**config.mk**
```make
export PLATFORM = ihp-sg13g2
export DESIGN_NAME = n64_frame_tx
export DESIGN_NICKNAME = d
export VERILOG_FILES = /design/src/rtl/n64_frame_tx.sv
export SDC_FILE = /design/constraint.sdc
export NUM_CORES = 1
export LEC_CHECK = 0
export CORE_ASPECT_RATIO = 1.4
export CORE_MARGIN = 25
export CORE_UTILIZATION = 50
export CTS_CLUSTER_SIZE = 6
export DETAILED_ROUTE_END_ITERATION = 10
export DONT_BUFFER_PORTS = 1
export GPL_TIMING_DRIVEN = 0
export PLACE_DENSITY = 0.69
export REMOVE_ABC_BUFFERS = 1
export SYNTH_ARGS = -nofsm -noshare
export SYNTH_HDL_FRONTEND = slang
export SYNTH_SLANG_ARGS = --single-unit
```
**constraint.sdc**
```tcl
create_clock -name clk -period 1.45 [get_ports clk]
set_input_delay 0.145 -clock clk [delete_from_list [all_inputs] [get_ports clk]]
set_output_delay 0.145 -clock clk [all_outputs]
set_load 0.01 [all_outputs]
```
**src/rtl/n64_frame_tx.sv**
```systemverilog
// N64 joybus frame transmitter: serialises a right-justified command word
// MSB-first in the 4-unit pulse-width code, then appends the console stop bit.
module n64_frame_tx #(
    parameter int UNIT_CYCLES = 12,
    parameter int MAX_BITS    = 32,
    parameter int NB_W        = $clog2(MAX_BITS + 1)
) (
    input  logic                clk,
    input  logic                reset,
    input  logic                start,
    input  logic [MAX_BITS-1:0] data,
    input  logic [NB_W-1:0]     nbits,
    output logic                line_low,
    output logic                busy,
    output logic                done
);

    localparam int UW = $clog2(UNIT_CYCLES);
    localparam logic [UW-1:0]   UNIT_LAST = UW'(UNIT_CYCLES - 1);
    localparam logic [NB_W-1:0] MAX_N     = NB_W'(MAX_BITS);

    typedef enum logic [1:0] {IDLE, BIT, STOP, FIN} state_t;

    state_t              state;
    logic [MAX_BITS-1:0] shreg;
    logic [NB_W-1:0]     bit_cnt;
    logic [UW-1:0]       unit_cnt;
    logic [1:0]          phase;

    logic [NB_W-1:0] n_clamp;
    logic [NB_W-1:0] align;
    logic            cur_bit;
    logic            unit_wrap;

    always_comb begin
        n_clamp   = (nbits > MAX_N) ? MAX_N : nbits;
        align     = MAX_N - n_clamp;
        cur_bit   = shreg[MAX_BITS-1];
        unit_wrap = (unit_cnt == UNIT_LAST);
    end

    // line_low is loaded with the level for the *next* unit so it changes
    // exactly on unit boundaries straight out of a flop.
    always_ff @(posedge clk or negedge reset) begin
        if (!reset) begin
            state    <= IDLE;
            shreg    <= '0;
            bit_cnt  <= '0;
            unit_cnt <= '0;
            phase    <= '0;
            line_low <= 1'b0;
            busy     <= 1'b0;
            done     <= 1'b0;
        end else begin
            case (state)
                IDLE: begin
                    done <= 1'b0;
                    if (start) begin
                        // Left-align the active field so its first bit sits at the MSB.
                        shreg    <= data << align;
                        bit_cnt  <= n_clamp;
                        unit_cnt <= '0;
                        phase    <= '0;
                        busy     <= 1'b1;
                        line_low <= 1'b1;
                        state    <= (n_clamp != '0) ? BIT : STOP;
                    end
                end

                BIT: begin
                    if (!unit_wrap) begin
                        unit_cnt <= unit_cnt + UW'(1);
                    end else begin
                        unit_cnt <= '0;
                        if (phase == 2'd3) begin
                            phase    <= '0;
                            line_low <= 1'b1;
                            shreg    <= shreg << 1;
                            bit_cnt  <= bit_cnt - NB_W'(1);
                            if (bit_cnt == NB_W'(1)) begin
                                state <= STOP;
                            end
                        end else begin
                            phase    <= phase + 2'd1;
                            // A zero stays low through phase 2; a one releases after phase 0.
                            line_low <= !cur_bit && (phase != 2'd2);
                        end
                    end
                end

                STOP: begin
                    if (!unit_wrap) begin
                        unit_cnt <= unit_cnt + UW'(1);
                    end else begin
                        unit_cnt <= '0;
                        line_low <= 1'b0;
                        if (phase == 2'd2) begin
                            phase <= '0;
                            busy  <= 1'b0;
                            done  <= 1'b1;
                            state <= FIN;
                        end else begin
                            phase <= phase + 2'd1;
                        end
                    end
                end

                FIN: begin
                    done  <= 1'b0;
                    state <= IDLE;
                end

                default: state <= IDLE;
            endcase
        end
    end

endmodule

```
**ihp-sg13g2_excerpts/config.mk**
```make
# Excerpt of ihp-sg13g2/config.mk
# A value set with ?= is a default, which the design's own settings replace.
export DONT_USE_CELLS += \
sg13g2_lgcp_1 \
sg13g2_sighold \
sg13g2_slgcp_1 \
sg13g2_dfrbp_2
export MIN_ROUTING_LAYER    ?= Metal2
export MAX_ROUTING_LAYER    ?= Metal5
```
**ihp-sg13g2_excerpts/tech.lef**
```lef
# Excerpt of ihp-sg13g2/lef/sg13g2_tech.lef
LAYER Metal1
  TYPE ROUTING ;
  DIRECTION HORIZONTAL ;
  PITCH 0.42 ;
  WIDTH 0.16 ;
END Metal1
LAYER Metal2
  TYPE ROUTING ;
  DIRECTION VERTICAL ;
  PITCH 0.48 ;
  WIDTH 0.20 ;
END Metal2
LAYER Metal3
  TYPE ROUTING ;
  DIRECTION HORIZONTAL ;
  PITCH 0.42 ;
  WIDTH 0.20 ;
END Metal3
LAYER Metal4
  TYPE ROUTING ;
  DIRECTION VERTICAL ;
  PITCH 0.48 ;
  WIDTH 0.20 ;
END Metal4
LAYER Metal5
  TYPE ROUTING ;
  DIRECTION HORIZONTAL ;
  PITCH 0.42 ;
  WIDTH 0.20 ;
END Metal5
# Excerpt of ihp-sg13g2/lef/sg13g2_stdcell.lef
SITE CoreSite
  CLASS CORE ;
  SIZE 0.48 BY 3.78 ;
END CoreSite
```
**ihp-sg13g2_excerpts/setRC.tcl**
```tcl
# Excerpt of ihp-sg13g2/setRC.tcl
# Resistance in kohm and capacitance in pF, per um of wire. Final timing uses extracted values instead.
set_layer_rc -layer Metal2 -resistance 2.53519E-03 -capacitance 1.69121E-04
set_layer_rc -layer Metal3 -resistance 1.54329E-03 -capacitance 1.82832E-04
set_layer_rc -layer Metal4 -resistance 6.31424E-04 -capacitance 1.66454E-04
set_layer_rc -layer Metal5 -resistance 6.84051E-04 -capacitance 8.57431E-05
set_wire_rc -signal -resistance 2.07259E-03 -capacitance 1.73072E-04
set_wire_rc -clock -resistance 2.48603E-03 -capacitance 1.44812E-04
```
**ihp-sg13g2_excerpts/cells.lib**
```liberty
/* An excerpt, not the whole library; the values are those that the flow read. It holds, for a
   selection of cell families, the type with the most total area after synthesis of the first run.
   Some cells of the worst setup path after layout of the first run are included. Some of that
   path's arcs have their delay table, with only the index points near the path's slews and loads.
   Where several tables fit an arc's edges, the slowest sets its delay; tables that set no delay on
   this path are left out. Further tables are examples, with their first few index points only.
   Everything else is left out. */
/* ihp-sg13g2/lib/sg13g2_stdcell_typ_1p20V_25C.lib */
library (sg13g2_stdcell_typ_1p20V_25C) {
  delay_model : table_lookup;
  capacitive_load_unit (1,pf);
  leakage_power_unit : "1pW";
  time_unit : "1ns";
  voltage_unit : "1V";
  nom_temperature : 25;
  nom_voltage : 1.2;
  operating_conditions (sg13g2_stdcell_typ_1p20V_25C) {
    process : 1;
    temperature : 25;
    voltage : 1.2;
  }
  lu_table_template (TIMING_DELAY_7x7ds1) {
    variable_1 : input_net_transition;
    variable_2 : total_output_net_capacitance;
  }
  power_lut_template (passive_POWER_7x1ds1) {
    variable_1 : input_transition_time;
  }
  cell (sg13g2_a22oi_1) {
    area : 10.8486;
    cell_leakage_power : 138.865;
    pin (Y) {
      direction : "output";
      function : "!((A1*A2)+(B1*B2))";
      max_capacitance : 0.3;
      timing () {
        related_pin : "B1";
        timing_sense : negative_unate;
        timing_type : combinational;
        when : "(A1 * !A2)";
        cell_rise (TIMING_DELAY_7x7ds1) {
          index_1 ("0.0186, 0.0966");
          index_2 ("0.001, 0.0234");
          values ( \
            "0.0570122, 0.189285", \
            "0.0875936, 0.225227" \
          );
        }
      }
    }
    pin (A1) {
      direction : "input";
      capacitance : 0.00310361;
      rise_capacitance : 0.00308057;
      fall_capacitance : 0.00312665;
    }
    pin (A2) {
      direction : "input";
      capacitance : 0.00309569;
      rise_capacitance : 0.00314706;
      fall_capacitance : 0.00304433;
    }
    pin (B1) {
      direction : "input";
      capacitance : 0.00303787;
      rise_capacitance : 0.00317505;
      fall_capacitance : 0.0029007;
    }
    pin (B2) {
      direction : "input";
      capacitance : 0.00301539;
      rise_capacitance : 0.00307879;
      fall_capacitance : 0.002952;
    }
  }
  cell (sg13g2_buf_4) {
    area : 14.5152;
    pin (X) {
      direction : "output";
      function : "A";
      max_capacitance : 1.2;
      timing () {
        related_pin : "A";
        timing_sense : positive_unate;
        timing_type : combinational;
        cell_rise (TIMING_DELAY_7x7ds1) {
          index_1 ("0.0186, 0.0966, 0.174");
          index_2 ("0.001, 0.0936, 0.156");
          values ( \
            "0.0708627, 0.146472, 0.190494", \
            "0.112562, 0.189354, 0.233147", \
            "0.142069, 0.221334, 0.264958" \
          );
        }
      }
    }
    pin (A) {
      direction : "input";
      capacitance : 0.00370215;
      rise_capacitance : 0.0038592;
      fall_capacitance : 0.00354511;
    }
  }
  cell (sg13g2_dfrbpq_1) {
    area : 48.9888;
    cell_leakage_power : 510.516;
    pin (Q) {
      direction : "output";
      function : "IQ";
      max_capacitance : 0.3;
    }
    pin (CLK) {
      direction : "input";
      capacitance : 0.00276968;
      rise_capacitance : 0.00296935;
      fall_capacitance : 0.00253673;
      internal_power () {
        rise_power (passive_POWER_7x1ds1) {
          index_1 ("0.0186, 0.0966");
          values ( \
            "0.0110468, 0.0106605" \
          );
        }
      }
    }
    pin (D) {
      direction : "input";
      capacitance : 0.00141962;
      rise_capacitance : 0.00140953;
      fall_capacitance : 0.00142972;
    }
    pin (RESET_B) {
      direction : "input";
      capacitance : 0.00508666;
      rise_capacitance : 0.00509659;
      fall_capacitance : 0.00507838;
    }
    ff (IQ,IQN) {
      clear : "RESET_B'";
      clocked_on : "CLK";
      next_state : "D";
    }
  }
  cell (sg13g2_mux2_1) {
    area : 18.144;
    cell_leakage_power : 246.339;
    pin (X) {
      direction : "output";
      function : "(!S*A0)+(S*A1)";
      max_capacitance : 0.3;
      timing () {
        related_pin : "A1";
        timing_sense : positive_unate;
        timing_type : combinational;
        cell_rise (TIMING_DELAY_7x7ds1) {
          index_1 ("0.0186, 0.0966");
          index_2 ("0.001, 0.0234");
          values ( \
            "0.0739772, 0.147182", \
            "0.10688, 0.181721" \
          );
        }
      }
    }
    pin (A0) {
      direction : "input";
      capacitance : 0.00278055;
      rise_capacitance : 0.00282301;
      fall_capacitance : 0.00273808;
    }
    pin (A1) {
      direction : "input";
      capacitance : 0.00288461;
      rise_capacitance : 0.0029269;
      fall_capacitance : 0.00284232;
    }
    pin (S) {
      direction : "input";
      capacitance : 0.00505031;
      rise_capacitance : 0.00509659;
      fall_capacitance : 0.00500403;
    }
  }
  cell (sg13g2_mux4_1) {
    area : 38.1024;
    pin (X) {
      direction : "output";
      function : "(A0*(!S0*!S1))+(A1*(S0*!S1))+(A2*(!S0*S1))+(A3*(S0*S1))";
      max_capacitance : 0.3;
      timing () {
        related_pin : "A3";
        timing_sense : positive_unate;
        timing_type : combinational;
        cell_fall (TIMING_DELAY_7x7ds1) {
          index_1 ("0.0186, 0.0966, 0.174");
          index_2 ("0.001, 0.0234");
          values ( \
            "0.171646, 0.252591", \
            "0.202228, 0.283032", \
            "0.227146, 0.308496" \
          );
        }
      }
    }
    pin (A0) {
      direction : "input";
      capacitance : 0.0027824;
      rise_capacitance : 0.00282588;
      fall_capacitance : 0.00273892;
    }
    pin (A1) {
      direction : "input";
      capacitance : 0.00275974;
      rise_capacitance : 0.00280055;
      fall_capacitance : 0.00271894;
    }
    pin (A2) {
      direction : "input";
      capacitance : 0.00278105;
      rise_capacitance : 0.0028228;
      fall_capacitance : 0.0027393;
    }
    pin (A3) {
      direction : "input";
      capacitance : 0.00284281;
      rise_capacitance : 0.00288339;
      fall_capacitance : 0.00280222;
    }
    pin (S0) {
      direction : "input";
      capacitance : 0.00824878;
      rise_capacitance : 0.00983066;
      fall_capacitance : 0.0066669;
    }
    pin (S1) {
      direction : "input";
      capacitance : 0.00501805;
      rise_capacitance : 0.0050733;
      fall_capacitance : 0.0049628;
    }
  }
  cell (sg13g2_nand2b_1) {
    area : 9.072;
    pin (Y) {
      direction : "output";
      function : "!(!A_N*B)";
      max_capacitance : 0.3;
      timing () {
        related_pin : "A_N";
        timing_sense : positive_unate;
        timing_type : combinational;
        cell_rise (TIMING_DELAY_7x7ds1) {
          index_1 ("0.0186, 0.0966, 0.174");
          index_2 ("0.001, 0.0234");
          values ( \
            "0.0520899, 0.117563", \
            "0.0854411, 0.151485", \
            "0.106475, 0.173123" \
          );
        }
      }
    }
    pin (A_N) {
      direction : "input";
      capacitance : 0.00224218;
      rise_capacitance : 0.0022721;
      fall_capacitance : 0.00221226;
    }
    pin (B) {
      direction : "input";
      capacitance : 0.00302537;
      rise_capacitance : 0.00314371;
      fall_capacitance : 0.00290704;
    }
  }
  cell (sg13g2_o21ai_1) {
    area : 9.072;
    pin (Y) {
      direction : "output";
      function : "!((A1+A2)*B1)";
      max_capacitance : 0.3;
      timing () {
        related_pin : "B1";
        timing_sense : negative_unate;
        timing_type : combinational;
        when : "(!A1 * A2)";
        cell_fall (TIMING_DELAY_7x7ds1) {
          index_1 ("0.0186, 0.0966");
          index_2 ("0.001, 0.0234");
          values ( \
            "0.0305325, 0.125421", \
            "0.0513187, 0.164905" \
          );
        }
      }
    }
    pin (A1) {
      direction : "input";
      capacitance : 0.00337155;
      rise_capacitance : 0.00346418;
      fall_capacitance : 0.00327892;
    }
    pin (A2) {
      direction : "input";
      capacitance : 0.0033406;
      rise_capacitance : 0.00352754;
      fall_capacitance : 0.00315366;
    }
    pin (B1) {
      direction : "input";
      capacitance : 0.00320963;
      rise_capacitance : 0.00329962;
      fall_capacitance : 0.00311964;
    }
  }
}
```
# Yosys cells after proc, flatten, opt, wreduce, memory -nomap -nowiden
# Cells that the tools add are included.
dict set report totals {
  reg_bits 49
  in_bits 41
  out_inout_bits 3
  word_cells 82
}
dict set report classes {
  add_sub_neg 4
  magnitude_cmp 1
  eq_ne 14
  shifts 1
  mux 37
  n_reduce_logical 17
}
# operator count
set ops {}
lappend ops {{$mux W32} 3}
lappend ops {{$pmux W32 S2} 1}
lappend ops {{$shl A32 B6 Y32} 1}
lappend ops {{$mux W2} 12}
lappend ops {{$mux W6} 4}
lappend ops {{$ne A2 B2 Y1 const B} 7}
lappend ops {{$pmux W6 S2} 1}
lappend ops {{$reduce_and A4 Y1} 3}
lappend ops {{$eq A2 B2 Y1 const B} 4}
lappend ops {{$mux W1} 8}
lappend ops {{$mux W4} 2}
lappend ops {{$pmux W2 S4} 1}
lappend ops {{$pmux W4 S2} 1}
lappend ops {{$reduce_bool A2 Y1} 4}
lappend ops {{$eq A6 B1 Y1 const B} 1}
lappend ops {{$gt A6 B6 Y1 const B} 1}
lappend ops {{$pmux W2 S3} 1}
lappend ops {{$reduce_and A6 Y1} 1}
lappend ops {{$reduce_bool A6 Y1} 1}
lappend ops {{$sub A6 B1 Y6 const B} 1}
lappend ops {{$sub A6 B6 Y6 const A} 1}
lappend ops {{$add A4 B1 Y4 const B} 1}
lappend ops {{$eq A4 B4 Y1 const B} 1}
lappend ops {{$pmux W1 S2} 2}
lappend ops {{other kinds (10)} 11}

# Depth between registers and ports, before layout
# Gate-level depths: netlist of the first run.
dict set report depth {
  word_depth 6
  mapped_depth 11
  mapped_depth_nobuf 7
}

# Least setup slack after synthesis of the first run
# No wires, ideal clock.
dict set report synth_path {
  path_kind {input-to-reg}
  start {in nbits[5]}
  end {reg shreg[21]}
  setup_ns 0.125
  t_arrival_ns 1.212
  required_time_ns 1.325
  slack_ns 0.113
  path_stages 8
  path_buffers 3
  path_cell_list {buf_4 -> nor2_1 -> buf_2 -> buf_2 -> mux4_1 -> mux2_1 -> a221oi_1 -> a21oi_1}
}
dict set report synth_between {
  elab_chain_len 6
}
# item line_no
set synth_rtl {}
lappend synth_rtl {{start: declaration} 12} ;# input logic [NB_W-1:0] nbits,
lappend synth_rtl {{$gt A6 B6 Y1} 36} ;# n_clamp = (nbits > MAX_N) ? MAX_N : nbits;
lappend synth_rtl {{$mux W6 (*)} 36}
lappend synth_rtl {{$sub A6 B6 Y6 (*)} 37} ;# align = MAX_N - n_clamp;
lappend synth_rtl {{$shl A32 B6 Y32 (*)} 60} ;# shreg <= data << align;
lappend synth_rtl {{$mux W32 (*)} 58} ;# if (start) begin
lappend synth_rtl {{$pmux W32 S2 (*)} 55} ;# case (state)
lappend synth_rtl {{end signal: assignment} 60}
lappend synth_rtl {{end signal: assignment} 78} ;# shreg <= shreg << 1;
lappend synth_rtl {{end: declaration} 25} ;# logic [MAX_BITS-1:0] shreg;
# Every way passes the cells marked *; elsewhere a longest branch is shown, timed or not. The select of a mux whose other input is x is not followed.
# A chain may end at the register's enable or synchronous reset.

# Final worst setup path of the first run
dict set report layout_path {
  start {in nbits[5]}
  end {reg shreg[29]}
}
# The elaborated chain is that of the path after synthesis.

# The excerpt's cells in the synthesized netlist of the first run
# lib_cell count area_um2
set synth_cell_usage {}
lappend synth_cell_usage {dfrbpq_1 49 2400.5}
lappend synth_cell_usage {mux2_1 63 1143.1}
lappend synth_cell_usage {mux4_1 23 876.4}
lappend synth_cell_usage {a22oi_1 43 466.5}
lappend synth_cell_usage {o21ai_1 41 372.0}
lappend synth_cell_usage {buf_4 11 159.7}
lappend synth_cell_usage {nand2b_1 6 54.4}
lappend synth_cell_usage {{types not in the excerpt (30)} 239 2304.3}
lappend synth_cell_usage {{all cells} 475 7776.7}

# Cell delays on the worst setup path of the routed design of the first run
# Loads are pin plus wire capacitance. Wire resistance can move a delay away from a plain table lookup.
dict set report layout_launch {
  path_kind {input-to-reg}
  port_arrival_ns 0.1450
}
# lib_cell arc edges wire_delay_in_ns input_slew_ns output_load_pF arc_delay_ns t_out_ns
set layout_path_arcs {}
lappend layout_path_arcs {nand2b_1 {A_N to Y} {rise to rise} 0.0022 0.0043 0.0154 0.0879 0.2351}
lappend layout_path_arcs {mux2_1 {A1 to X} {rise to rise} 0.0001 0.0721 0.0204 0.1606 0.3957}
lappend layout_path_arcs {buf_4 {A to X} {rise to rise} 0.0003 0.0963 0.0694 0.1687 0.5648}
lappend layout_path_arcs {buf_4 {A to X} {rise to rise} 0.0007 0.0847 0.0466 0.1435 0.7090}
lappend layout_path_arcs {mux2_1 {S to X} {rise to fall} 0.0009 0.0626 0.0121 0.1900 0.8999}
lappend layout_path_arcs {mux4_1 {A3 to X} {fall to fall} 0.0002 0.0606 0.0193 0.2537 1.1538}
lappend layout_path_arcs {a22oi_1 {B1 to Y} {fall to rise} 0.0005 0.0912 0.0053 0.1115 1.2659}
lappend layout_path_arcs {o21ai_1 {B1 to Y} {rise to fall} 0.0000 0.0909 0.0050 0.0696 1.3355}
lappend layout_path_arcs {mux2_1 {A1 to X} {fall to fall} 0.0000 0.0519 0.0035 0.1190 1.4545}
dict set report layout_path_end {
  t_arrival_ns 1.4545
  required_time_ns 1.5089
  slack_ns 0.0543
}

==> impl_metrics.ini, run 1 <==
[timing]
min_period_over_period_pct = 96.3
max_freq_ghz = 0.717
max-slew-margin-rel_pct = 89.6
rsz0062_at_grt = yes
fin_worst_skew_ns = 0.00298
finalSetupViolations = 0
finalMaxSlewViolations = 0
tns_ns = 0
finalHoldViolations = 0
drv_fanout = 0
worst_pin_slew_ns = 0.261
finalCriticalPeriod_ns = 1.40

[critical_path]
startpoint_type = primary input
worstReg2RegStart = unit_cnt[0]$_DFFE_PN0P_
critPathKind = in2reg
cp.arrival_ns = 1.45
crit_fanout = 22
r2r_slack_ns = 0.06
ff2ff_path_depth = 11
critPathRequiredTime_ns = 1.51
reg2reg_to = shreg[2]$_DFFE_PN0P_
end_kind = register

[placement]
dp_hpwl_um = 12600
dp_cells = 479
placed_cell_area_um2 = 7540
portBuffers = 0
routabilityCongestion = 0.554

[logic_synthesis]
synth_cells = 475
synth_xor_xnor_area_share_pct = 0.373
syn_avg_cell_area_um2 = 16.4
synthFlopType = dfrbpq_1
synth-seq-area-share_pct = 30.9
synthSimpleGateAreaFrac_pct = 15.5
ys_seq_elements = 49
ys_types = 37
synth.top_cells.by_count = 63 x mux2_1, 49 x dfrbpq_1, 43 x a22oi_1
synth_top_area_share_pct = 30.9
syn_area_um2 = 7780
synth_comb_area_leader = multiplexers
yosys-top-cells-area = dfrbpq_1 31%, mux2_1 15%, mux4_1 11%, a22oi_1 6.0%, a21oi_1 4.8%
yosysMostFrequentCell = mux2_1
synthMuxAreaShare_pct = 26.7
yosysWarnings = 1
synth_largest_area_cell = dfrbpq_1
synth_compound_gate_area_share_pct = 17.7

[grt]
grt_pass1_vias = 3700
grt_start_max_net_pins = 50
grtUsageTotal_pct = 7.22
grt_antenna_before_repair = 0
globalRouteOverflowTotal = 0
grt_first_pass_wirelength_um = 25300

[route]
vias = 3802
wl_metal2_um = 8700
drc_errors = 0
drt-wirelength-per-cell_um = 31.7
ant_nets = 0
dr_wl_metal3_um = 6110
via_per_inst = 7.50
dr_wl_metal4_um = 1270
first_pass_iters = 4
drt_wl_total_um = 16100
drt-initial-drc-count = 327

[final_layout]
nFillCells = 837
antenna_cells = 0
finalNonFillerCells = 507
final_area_um2 = 8200
area_growth_pct = 5.48
multiInputGateArea_um2 = 4730
regArea_um2 = 2410
layout.nets = 543
layout-drive-gt1-share_pct = 14.0

[die]
die_y_um = 198
ios = 44
placement_rows = 38
die_w_um = 155
die-area_um2 = 30700
nWellTaps = 0
initial_core_util_pct = 51.8
core_area_um2 = 15000

[clock_tree]
clkSinkCount = 49
htreeDepth = 3
cts.path.max_buffers = 2
hold_buffers = 0
cts_buffers = 9
path_clk_slew_ns = 0.03
clockRootBuffer = buf_8
clk_latency_ns = 0.17
cts_tree = done

[run]
maxCapViolations = 0

[power_and_ir_drop]
cellPowerDensity_nw_per_um2 = 737
peakVddDrop_mv = 5.19
power_leakage_nw = 478
power_w = 0.00604

[outcome]
status = complete, no violations

[worst_hold_path]
hp-class = in2async
[routing by layer]
metal	up-vias	part of all wire [%]	GRT usage [%]
Metal1	1881	-	-
Metal2	1786	54	20.6
Metal3	135	38	9.18
Metal4	0	7.9	0.487
Metal5	-	0	0
[critical path: stages]
cell and delay, ns:
nand2b_1 0.09, mux2_1 0.16, buf_4 0.17, buf_4 0.14, mux2_1 0.19, mux4_1 0.25
a22oi_1 0.11, o21ai_1 0.07, mux2_1 0.12
[layout make-up]
class                   count  area share, %
multi-input cells         364           57.6
flip-flops and latches     49           29.3
repair buffers             61           8.76
clock buffers               9           2.59
inverters                  17           1.24
clock inverters             7          0.464
[flip-flops by register name, indices dropped and copies added (netlist names)]
| name | cells |
|---|---|
| state | 2 |
| line_low | 1 |
| phase | 2 |
| shreg | 32 |
| done | 1 |
| bit_cnt | 6 |
| unit_cnt | 4 |
| busy | 1 |
[power breakdown]
group | total [W] | switching [W] | internal, W
registers | 0.00292 | 0.000258 | 0.00266
clock network | 0.000820 | 0.000348 | 0.000471
logic | 0.00230 | 0.00119 | 0.00111
total | 0.00604 | 0.00180 | 0.00425
[worst max-delay path by stage]
stage / end / startpoint / depth (start not counted) / slack (ns)
2_1_floorplan: shreg[31]$_DFFE_PN0P_ / nbits[1] / 7 / -1.11
3_3_place_gp: shreg[31]$_DFFE_PN0P_ / nbits[0] / 7 / -1.53
3_5_place_dp: shreg[29]$_DFFE_PN0P_ / nbits[5] / 9 / -0.38
4_1_cts: shreg[24]$_DFFE_PN0P_ / nbits[0] / 9 / 0.005
5_1_grt: shreg[31]$_DFFE_PN0P_ / nbits[0] / 8 / -0.02
6_report: shreg[29]$_DFFE_PN0P_ / nbits[5] / 9 / 0.05
[timing repair]
item	in CTS	in global routing
endpoints found under the setup margin	38	33
setup buffers	4	11
resized for setup	45	30
cloned	0	0
pin swaps	4	7
[layout by cell type (no fill, tap or decap), drive strengths merged]
| cell type | netlist | layout |
|---|---|---|
| nor3 | 9 | 9 |
| or2 | 9 | 9 |
| mux2 | 66 | 66 |
| mux4 | 23 | 23 |
| nor2b | 8 | 8 |
| a22oi | 43 | 43 |
| and2 | 20 | 20 |
| buf | 45 | 70 |
| xnor2 | 2 | 2 |
| nor2 | 43 | 43 |
| a221oi | 6 | 6 |
| nand3b | 2 | 2 |
| nand2b | 7 | 7 |
| o21ai | 41 | 41 |
| nand2 | 16 | 16 |
| a21o | 5 | 5 |
| nand3 | 10 | 10 |
| dfrbpq | 49 | 49 |
| inv | 17 | 24 |
| and3 | 1 | 1 |
| nor4 | 7 | 7 |
| and4 | 1 | 1 |
| nand4 | 3 | 3 |
| a21oi | 42 | 42 |
[through the flow]
stage / worst slack [ns] / hold WS, ns / utilization [%]
floorplan: -1.11 / 0.242 / -
global placement: -1.53 / 0.264 / 47.8
detailed placement: -0.380 / 0.270 / 50.2
CTS: 0.00536 / 0.0728 / 52.8
global route: -0.0238 / 0.0762 / 54.6
finish: 0.0543 / 0.0702 / 54.6
[logic make-up after synthesis]
family	after synthesis
compound gates	137
simple gates	136
mux	89
buf+inv	62
flops	49
xor+xnor	2
(Power assumes the default switching activity.)
==> run 2, diff against run 1 <==
--- a/config.mk
+++ b/config.mk
@@ -5,14 +5,16 @@
 export SDC_FILE = /design/constraint.sdc
 export NUM_CORES = 1
 export LEC_CHECK = 0
+export CELL_PAD_IN_SITES_DETAIL_PLACEMENT = 0
+export CELL_PAD_IN_SITES_GLOBAL_PLACEMENT = 1
 export CORE_ASPECT_RATIO = 1.4
 export CORE_MARGIN = 25
-export CORE_UTILIZATION = 50
+export CORE_UTILIZATION = 47
 export CTS_CLUSTER_SIZE = 6
 export DETAILED_ROUTE_END_ITERATION = 10
 export DONT_BUFFER_PORTS = 1
 export GPL_TIMING_DRIVEN = 0
-export PLACE_DENSITY = 0.69
+export PLACE_DENSITY_LB_ADDON = 0.1
 export REMOVE_ABC_BUFFERS = 1
 export SYNTH_ARGS = -nofsm -noshare
 export SYNTH_HDL_FRONTEND = slang
==> run 2 against run 1 <==
Register-to-register slack improved by 0.02 ns; core utilization decreased by 2.4 points; first-iteration DRC count decreased by 15%; power increased by 0.87%; critical path type is now reg2reg; critical endpoint is now shreg[30]$_DFFE_PN0P_.
==> impl_metrics.ini, run 2 (synthesis gave the netlist of run 1 again) <==
[outcome]
status = complete, no violations

[critical_path]
crit_top_cell = buf_8
cp_top_family = simple AND/OR/NAND/NOR gates
crit_buf_inv = 2
slowest_delay_ns = 0.18
crit_chain = and2_2 -> and3_2 -> nand3_1 -> or2_1 -> a21o_2 -> buf_8 -> buf_8 -> a221oi_1 -> a22oi_1
critPathKind = reg2reg
critPathRequiredTime_ns = 1.50
r2r_slack_ns = 0.08
cp.arrival_ns = 1.42
crit_fanout = 8
ff2ff_path_depth = 9
end_kind = register
startpoint_type = register
crit_slowest_cell = dfrbpq_2
path_depth = 9

[clock_tree]
htreeDepth = 3
clk_latency_ns = 0.18
clockRootBuffer = buf_8
clkSinkCount = 49
cts_buffers = 9
cts_tree = done
cts.path.max_buffers = 2
path_clk_slew_ns = 0.03

[timing]
max-slew-margin-rel_pct = 87.0
min_period_over_period_pct = 94.5
worst_pin_slew_ns = 0.327
tns_ns = 0
finalHoldViolations = 0
max_freq_ghz = 0.730
finalSetupViolations = 0
finalMaxSlewViolations = 0
drv_fanout = 0
fin_worst_skew_ns = 0.00416
finalCriticalPeriod_ns = 1.37

[die]
die-area_um2 = 32100
initial_core_util_pct = 48.9
ios = 44
placement_rows = 39
nWellTaps = 0
die_w_um = 159
die_y_um = 202
core_area_um2 = 15900

[final_layout]
regArea_um2 = 2410
top_regs = shreg x32, bit_cnt x6, unit_cnt x4
antenna_cells = 0
layout.nets = 549
finalNonFillerCells = 513
top_register = shreg
final_area_um2 = 8310
layout-drive-gt1-share_pct = 14.6
utilization_pct = 52.2
area_growth_pct = 6.83
layout_commonest_cell = mux2_1
final_cell_mix = 61 x mux2_1, 45 x dfrbpq_1, 43 x a22oi_1, 41 x o21ai_1
largest_reg_flops = 32
multiInputGateArea_um2 = 4730
nFillCells = 939

[grt]
grtUsageTotal_pct = 7.21
grt_pass1_vias = 3717
grt_antenna_before_repair = 0
grt_start_max_net_pins = 50
globalRouteOverflowTotal = 0
grt_first_pass_wirelength_um = 26500

[power_and_ir_drop]
peakVddDrop_mv = 6.03
power_leakage_nw = 520
cellPowerDensity_nw_per_um2 = 734

[placement]
portBuffers = 0
placed_cell_area_um2 = 7540
dp_hpwl_um = 13600
dp_cells = 479
routabilityCongestion = 0.532

[route]
drt-wirelength-per-cell_um = 33.8
ant_nets = 0
drt-initial-drc-count = 277
drc_errors = 0
first_pass_iters = 4
drt_wl_total_um = 17300
via_per_inst = 7.37
vias = 3783

[run]
maxCapViolations = 0

[worst_hold_path]
hp-class = in2async
-- run 2: cell count changes in the layout (fill, tap and decap cells not counted), sizes merged --
cell,before,now
buf,70,76
-- run 2: layout make-up --
| type | count | area share, % |
|---|---|---|
| clock inverter | 7 | 0.459 |
| sequential | 49 | 29.0 |
| inverter | 17 | 1.22 |
| multi-input combinational | 364 | 56.9 |
| timing repair buffer | 67 | 9.91 |
| clock buffer | 9 | 2.55 |
-- run 2: metrics by stage --
| stage | setup slack (ns) | power (W) | hold WS [ns] |
|---|---|---|---|
| after detailed placement | -0.618 | 0.00490 | 0.264 |
| after global placement | -1.64 | 0.00479 | 0.265 |
| final | 0.0795 | 0.00610 | 0.0627 |
| after floorplan | -1.11 | 0.00433 | 0.242 |
| after global routing | -0.00182 | 0.00644 | 0.0753 |
| after CTS | 0.00171 | 0.00599 | 0.0686 |
-- run 2: worst reg2reg max path: stages, from the launching register on --
cell and delay (ns):
dfrbpq_2 0.18, and2_2 0.11, and3_2 0.15, nand3_1 0.13, or2_1 0.15, a21o_2 0.18, buf_8 0.09, buf_8 0.08
a221oi_1 0.10, a22oi_1 0.08
-- run 2: final timing paths --
check | from | to
max | unit_cnt[1]$_DFFE_PN0P_ | shreg[30]$_DFFE_PN0P_
min | reset | bit_cnt[0]$_DFFE_PN0P_
max reg2reg | unit_cnt[1]$_DFFE_PN0P_ | shreg[30]$_DFFE_PN0P_
min reg2reg | shreg[26]$_DFFE_PN0P_ | shreg[26]$_DFFE_PN0P_
max in group asynchronous | reset | shreg[21]$_DFFE_PN0P_
min in group clk | data[0] | shreg[0]$_DFFE_PN0P_
-- run 2: where the power goes --
part	internal [W]	switching, W	total [W]
combinational	0.00115	0.00120	0.00234
sequential	0.00267	0.000256	0.00292
clock	0.000471	0.000360	0.000831
total	0.00428	0.00181	0.00610
-- run 2: what timing repair did --
item	4_1_cts	5_1_grt
pin swaps	9	10
hold buffers	0	0
endpoints found under the setup margin	39	35
gates resized for setup	62	25
setup buffers	9	14
-- run 2: layer usage --
metal / share of wire (%) / up-vias / wire, um / global-route usage [%]
Metal5: 0 / - / 0 / 0
Metal2: 56 / 1788 / 9660 / 20.2
Metal1: - / 1892 / - / -
Metal4: 4.6 / 0 / 796 / 0.0413
Metal3: 40 / 103 / 6890 / 9.82
==> run 3, diff against run 2 <==
--- a/config.mk
+++ b/config.mk
@@ -9,7 +9,7 @@
 export CELL_PAD_IN_SITES_GLOBAL_PLACEMENT = 1
 export CORE_ASPECT_RATIO = 1.4
 export CORE_MARGIN = 25
-export CORE_UTILIZATION = 47
+export CORE_UTILIZATION = 50
 export CTS_CLUSTER_SIZE = 6
 export DETAILED_ROUTE_END_ITERATION = 10
 export DONT_BUFFER_PORTS = 1
==> constraint.sdc (replaced) <==
create_clock -name clk -period 1.6 [get_ports clk]
set_input_delay 0.16 -clock clk [delete_from_list [all_inputs] [get_ports clk]]
set_output_delay 0.16 -clock clk [all_outputs]
set_load 0.01 [all_outputs]
==> run 3 against run 2 <==
Clock skew is 0.0013 ns lower; power is 13% lower; combinational power is 20% lower; worst setup slack better by 0.025 ns; largest power group unchanged; first-iteration DRC count up 10%.
==> impl_metrics.ini, run 3 (synthesis gave the netlist of run 1 again) <==
[outcome]
status = complete, no violations

[die]
initial_core_util_pct = 51.8
die_w_um = 155
nWellTaps = 0
placement_rows = 38
ios = 44
die_y_um = 198
core_area_um2 = 15000
die-area_um2 = 30700

[placement]
dp_cells = 478
routabilityCongestion = 0.529
placed_cell_area_um2 = 7540
portBuffers = 0
dp_hpwl_um = 13300

[timing]
finalSetupViolations = 0
min_period_over_period_pct = 93.5
finalHoldViolations = 0
finalCriticalPeriod_ns = 1.50
drv_fanout = 0
max-slew-margin-rel_pct = 88.3
max_freq_ghz = 0.669
worst_pin_slew_ns = 0.294
fin_worst_skew_ns = 0.00291
finalMaxSlewViolations = 0

[clock_tree]
cts_tree = done
hold_buffers = 0
path_clk_slew_ns = 0.03
clkSinkCount = 49
clk_latency_ns = 0.18
cts.path.max_buffers = 2
htreeDepth = 3
cts_buffers = 9
clockRootBuffer = buf_8

[grt]
grt_first_pass_wirelength_um = 25800
grt_pass1_vias = 3765
grt_start_max_net_pins = 50
grt_antenna_before_repair = 0
grtUsageTotal_pct = 7.42
globalRouteOverflowTotal = 0

[worst_hold_path]
hp-class = in2async

[final_layout]
top_register = shreg
antenna_cells = 0
layout.nets = 538
finalNonFillerCells = 502
layout_commonest_cell = mux2_1
final_cell_mix = 62 x mux2_1, 46 x dfrbpq_1, 43 x a22oi_1, 41 x a21oi_1, 41 x o21ai_1
regArea_um2 = 2410
area_growth_pct = 2.61
largest_reg_flops = 32
layout-drive-gt1-share_pct = 10.8
multiInputGateArea_um2 = 4710
top_regs = shreg x32, bit_cnt x6, unit_cnt x4
nFillCells = 862
final_area_um2 = 7980

[route]
drt-wirelength-per-cell_um = 33.0
drt-initial-drc-count = 305
drt_wl_total_um = 16600
vias = 3740
drc_errors = 0
ant_nets = 0
first_pass_iters = 4
via_per_inst = 7.45

[power_and_ir_drop]
peakVddDrop_mv = 6.58
power_leakage_nw = 483
cellPowerDensity_nw_per_um2 = 662

[critical_path]
ff2ff_path_depth = 10
end_kind = register
crit_fanout = 13
cp.arrival_ns = 1.55
startpoint_type = primary input
critPathKind = in2reg
critPathRequiredTime_ns = 1.65

[run]
maxCapViolations = 0
-- run 3: power breakdown --
group	switching [W]	total, W	internal, W
Sequential	0.000245	0.00266	0.00241
Combinational	0.00102	0.00188	0.000862
Clock	0.000314	0.000742	0.000427
Total	0.00158	0.00528	0.00370
-- run 3: area by class of cell --
cell class	instances	area share (%)
Clock buffer	9	2.66
Clock inverter	7	0.477
Inverter	17	1.23
Multi-Input combinational cell	364	59.0
Sequential cell	49	30.1
Timing Repair Buffer	56	6.50
-- run 3: final timing paths --
kind                                         start                endpoint  slack (ns)
min in group clk                           data[0]    shreg[0]$_DFFE_PN0P_        0.10
min reg2reg                  shreg[28]$_DFFE_PN0P_   shreg[28]$_DFFE_PN0P_        0.30
min                                          reset  bit_cnt[0]$_DFFE_PN0P_        0.09
max reg2reg                unit_cnt[0]$_DFFE_PN0P_    shreg[0]$_DFFE_PN0P_        0.11
max                                       nbits[0]   shreg[21]$_DFFE_PN0P_        0.10
max in group asynchronous                    reset    shreg[2]$_DFFE_PN0P_        1.47
-- run 3: per-stage QoR --
| step | utilization, % | setup WS [ns] | total power [W] | setup TNS [ns] | hold slack [ns] |
|---|---|---|---|---|---|
| floorplan | - | -0.971 | 0.00392 | -29.50 | 0.257 |
| global placement | 47.8 | -1.48 | 0.00433 | -49.74 | 0.279 |
| detailed placement | 50.1 | -0.526 | 0.00443 | -10.09 | 0.280 |
| CTS | 52.3 | 0.000727 | 0.00523 | 0 | 0.0891 |
| global route | 53.1 | -0.000428 | 0.00560 | -0.000428 | 0.0928 |
| finish | 53.1 | 0.104 | 0.00528 | 0 | 0.0853 |
-- run 3: per-layer routing --
layer	wire (um)	track usage, %	part of all wire [%]
Metal3	6690	10.3	40
Metal2	8850	20.2	53
Metal5	0	0	0
Metal4	1030	0.266	6.2
-- run 3: repair_timing --
| action | in CTS | in global routing |
|---|---|---|
| pin swaps | 3 | 3 |
| setup endpoints to repair | 31 | 17 |
| resized for setup | 31 | 11 |
| setup buffers | 3 | 9 |
| hold endpoints to repair | 0 | 0 |
-- run 3: critical path, cell delays in order --
cell and delay (ns):
xnor2_1 0.08, nor2_1 0.06, buf_2 0.16, buf_1 0.22, buf_4 0.21, mux4_1 0.30
mux2_1 0.14, a221oi_1 0.14, a21oi_1 0.09
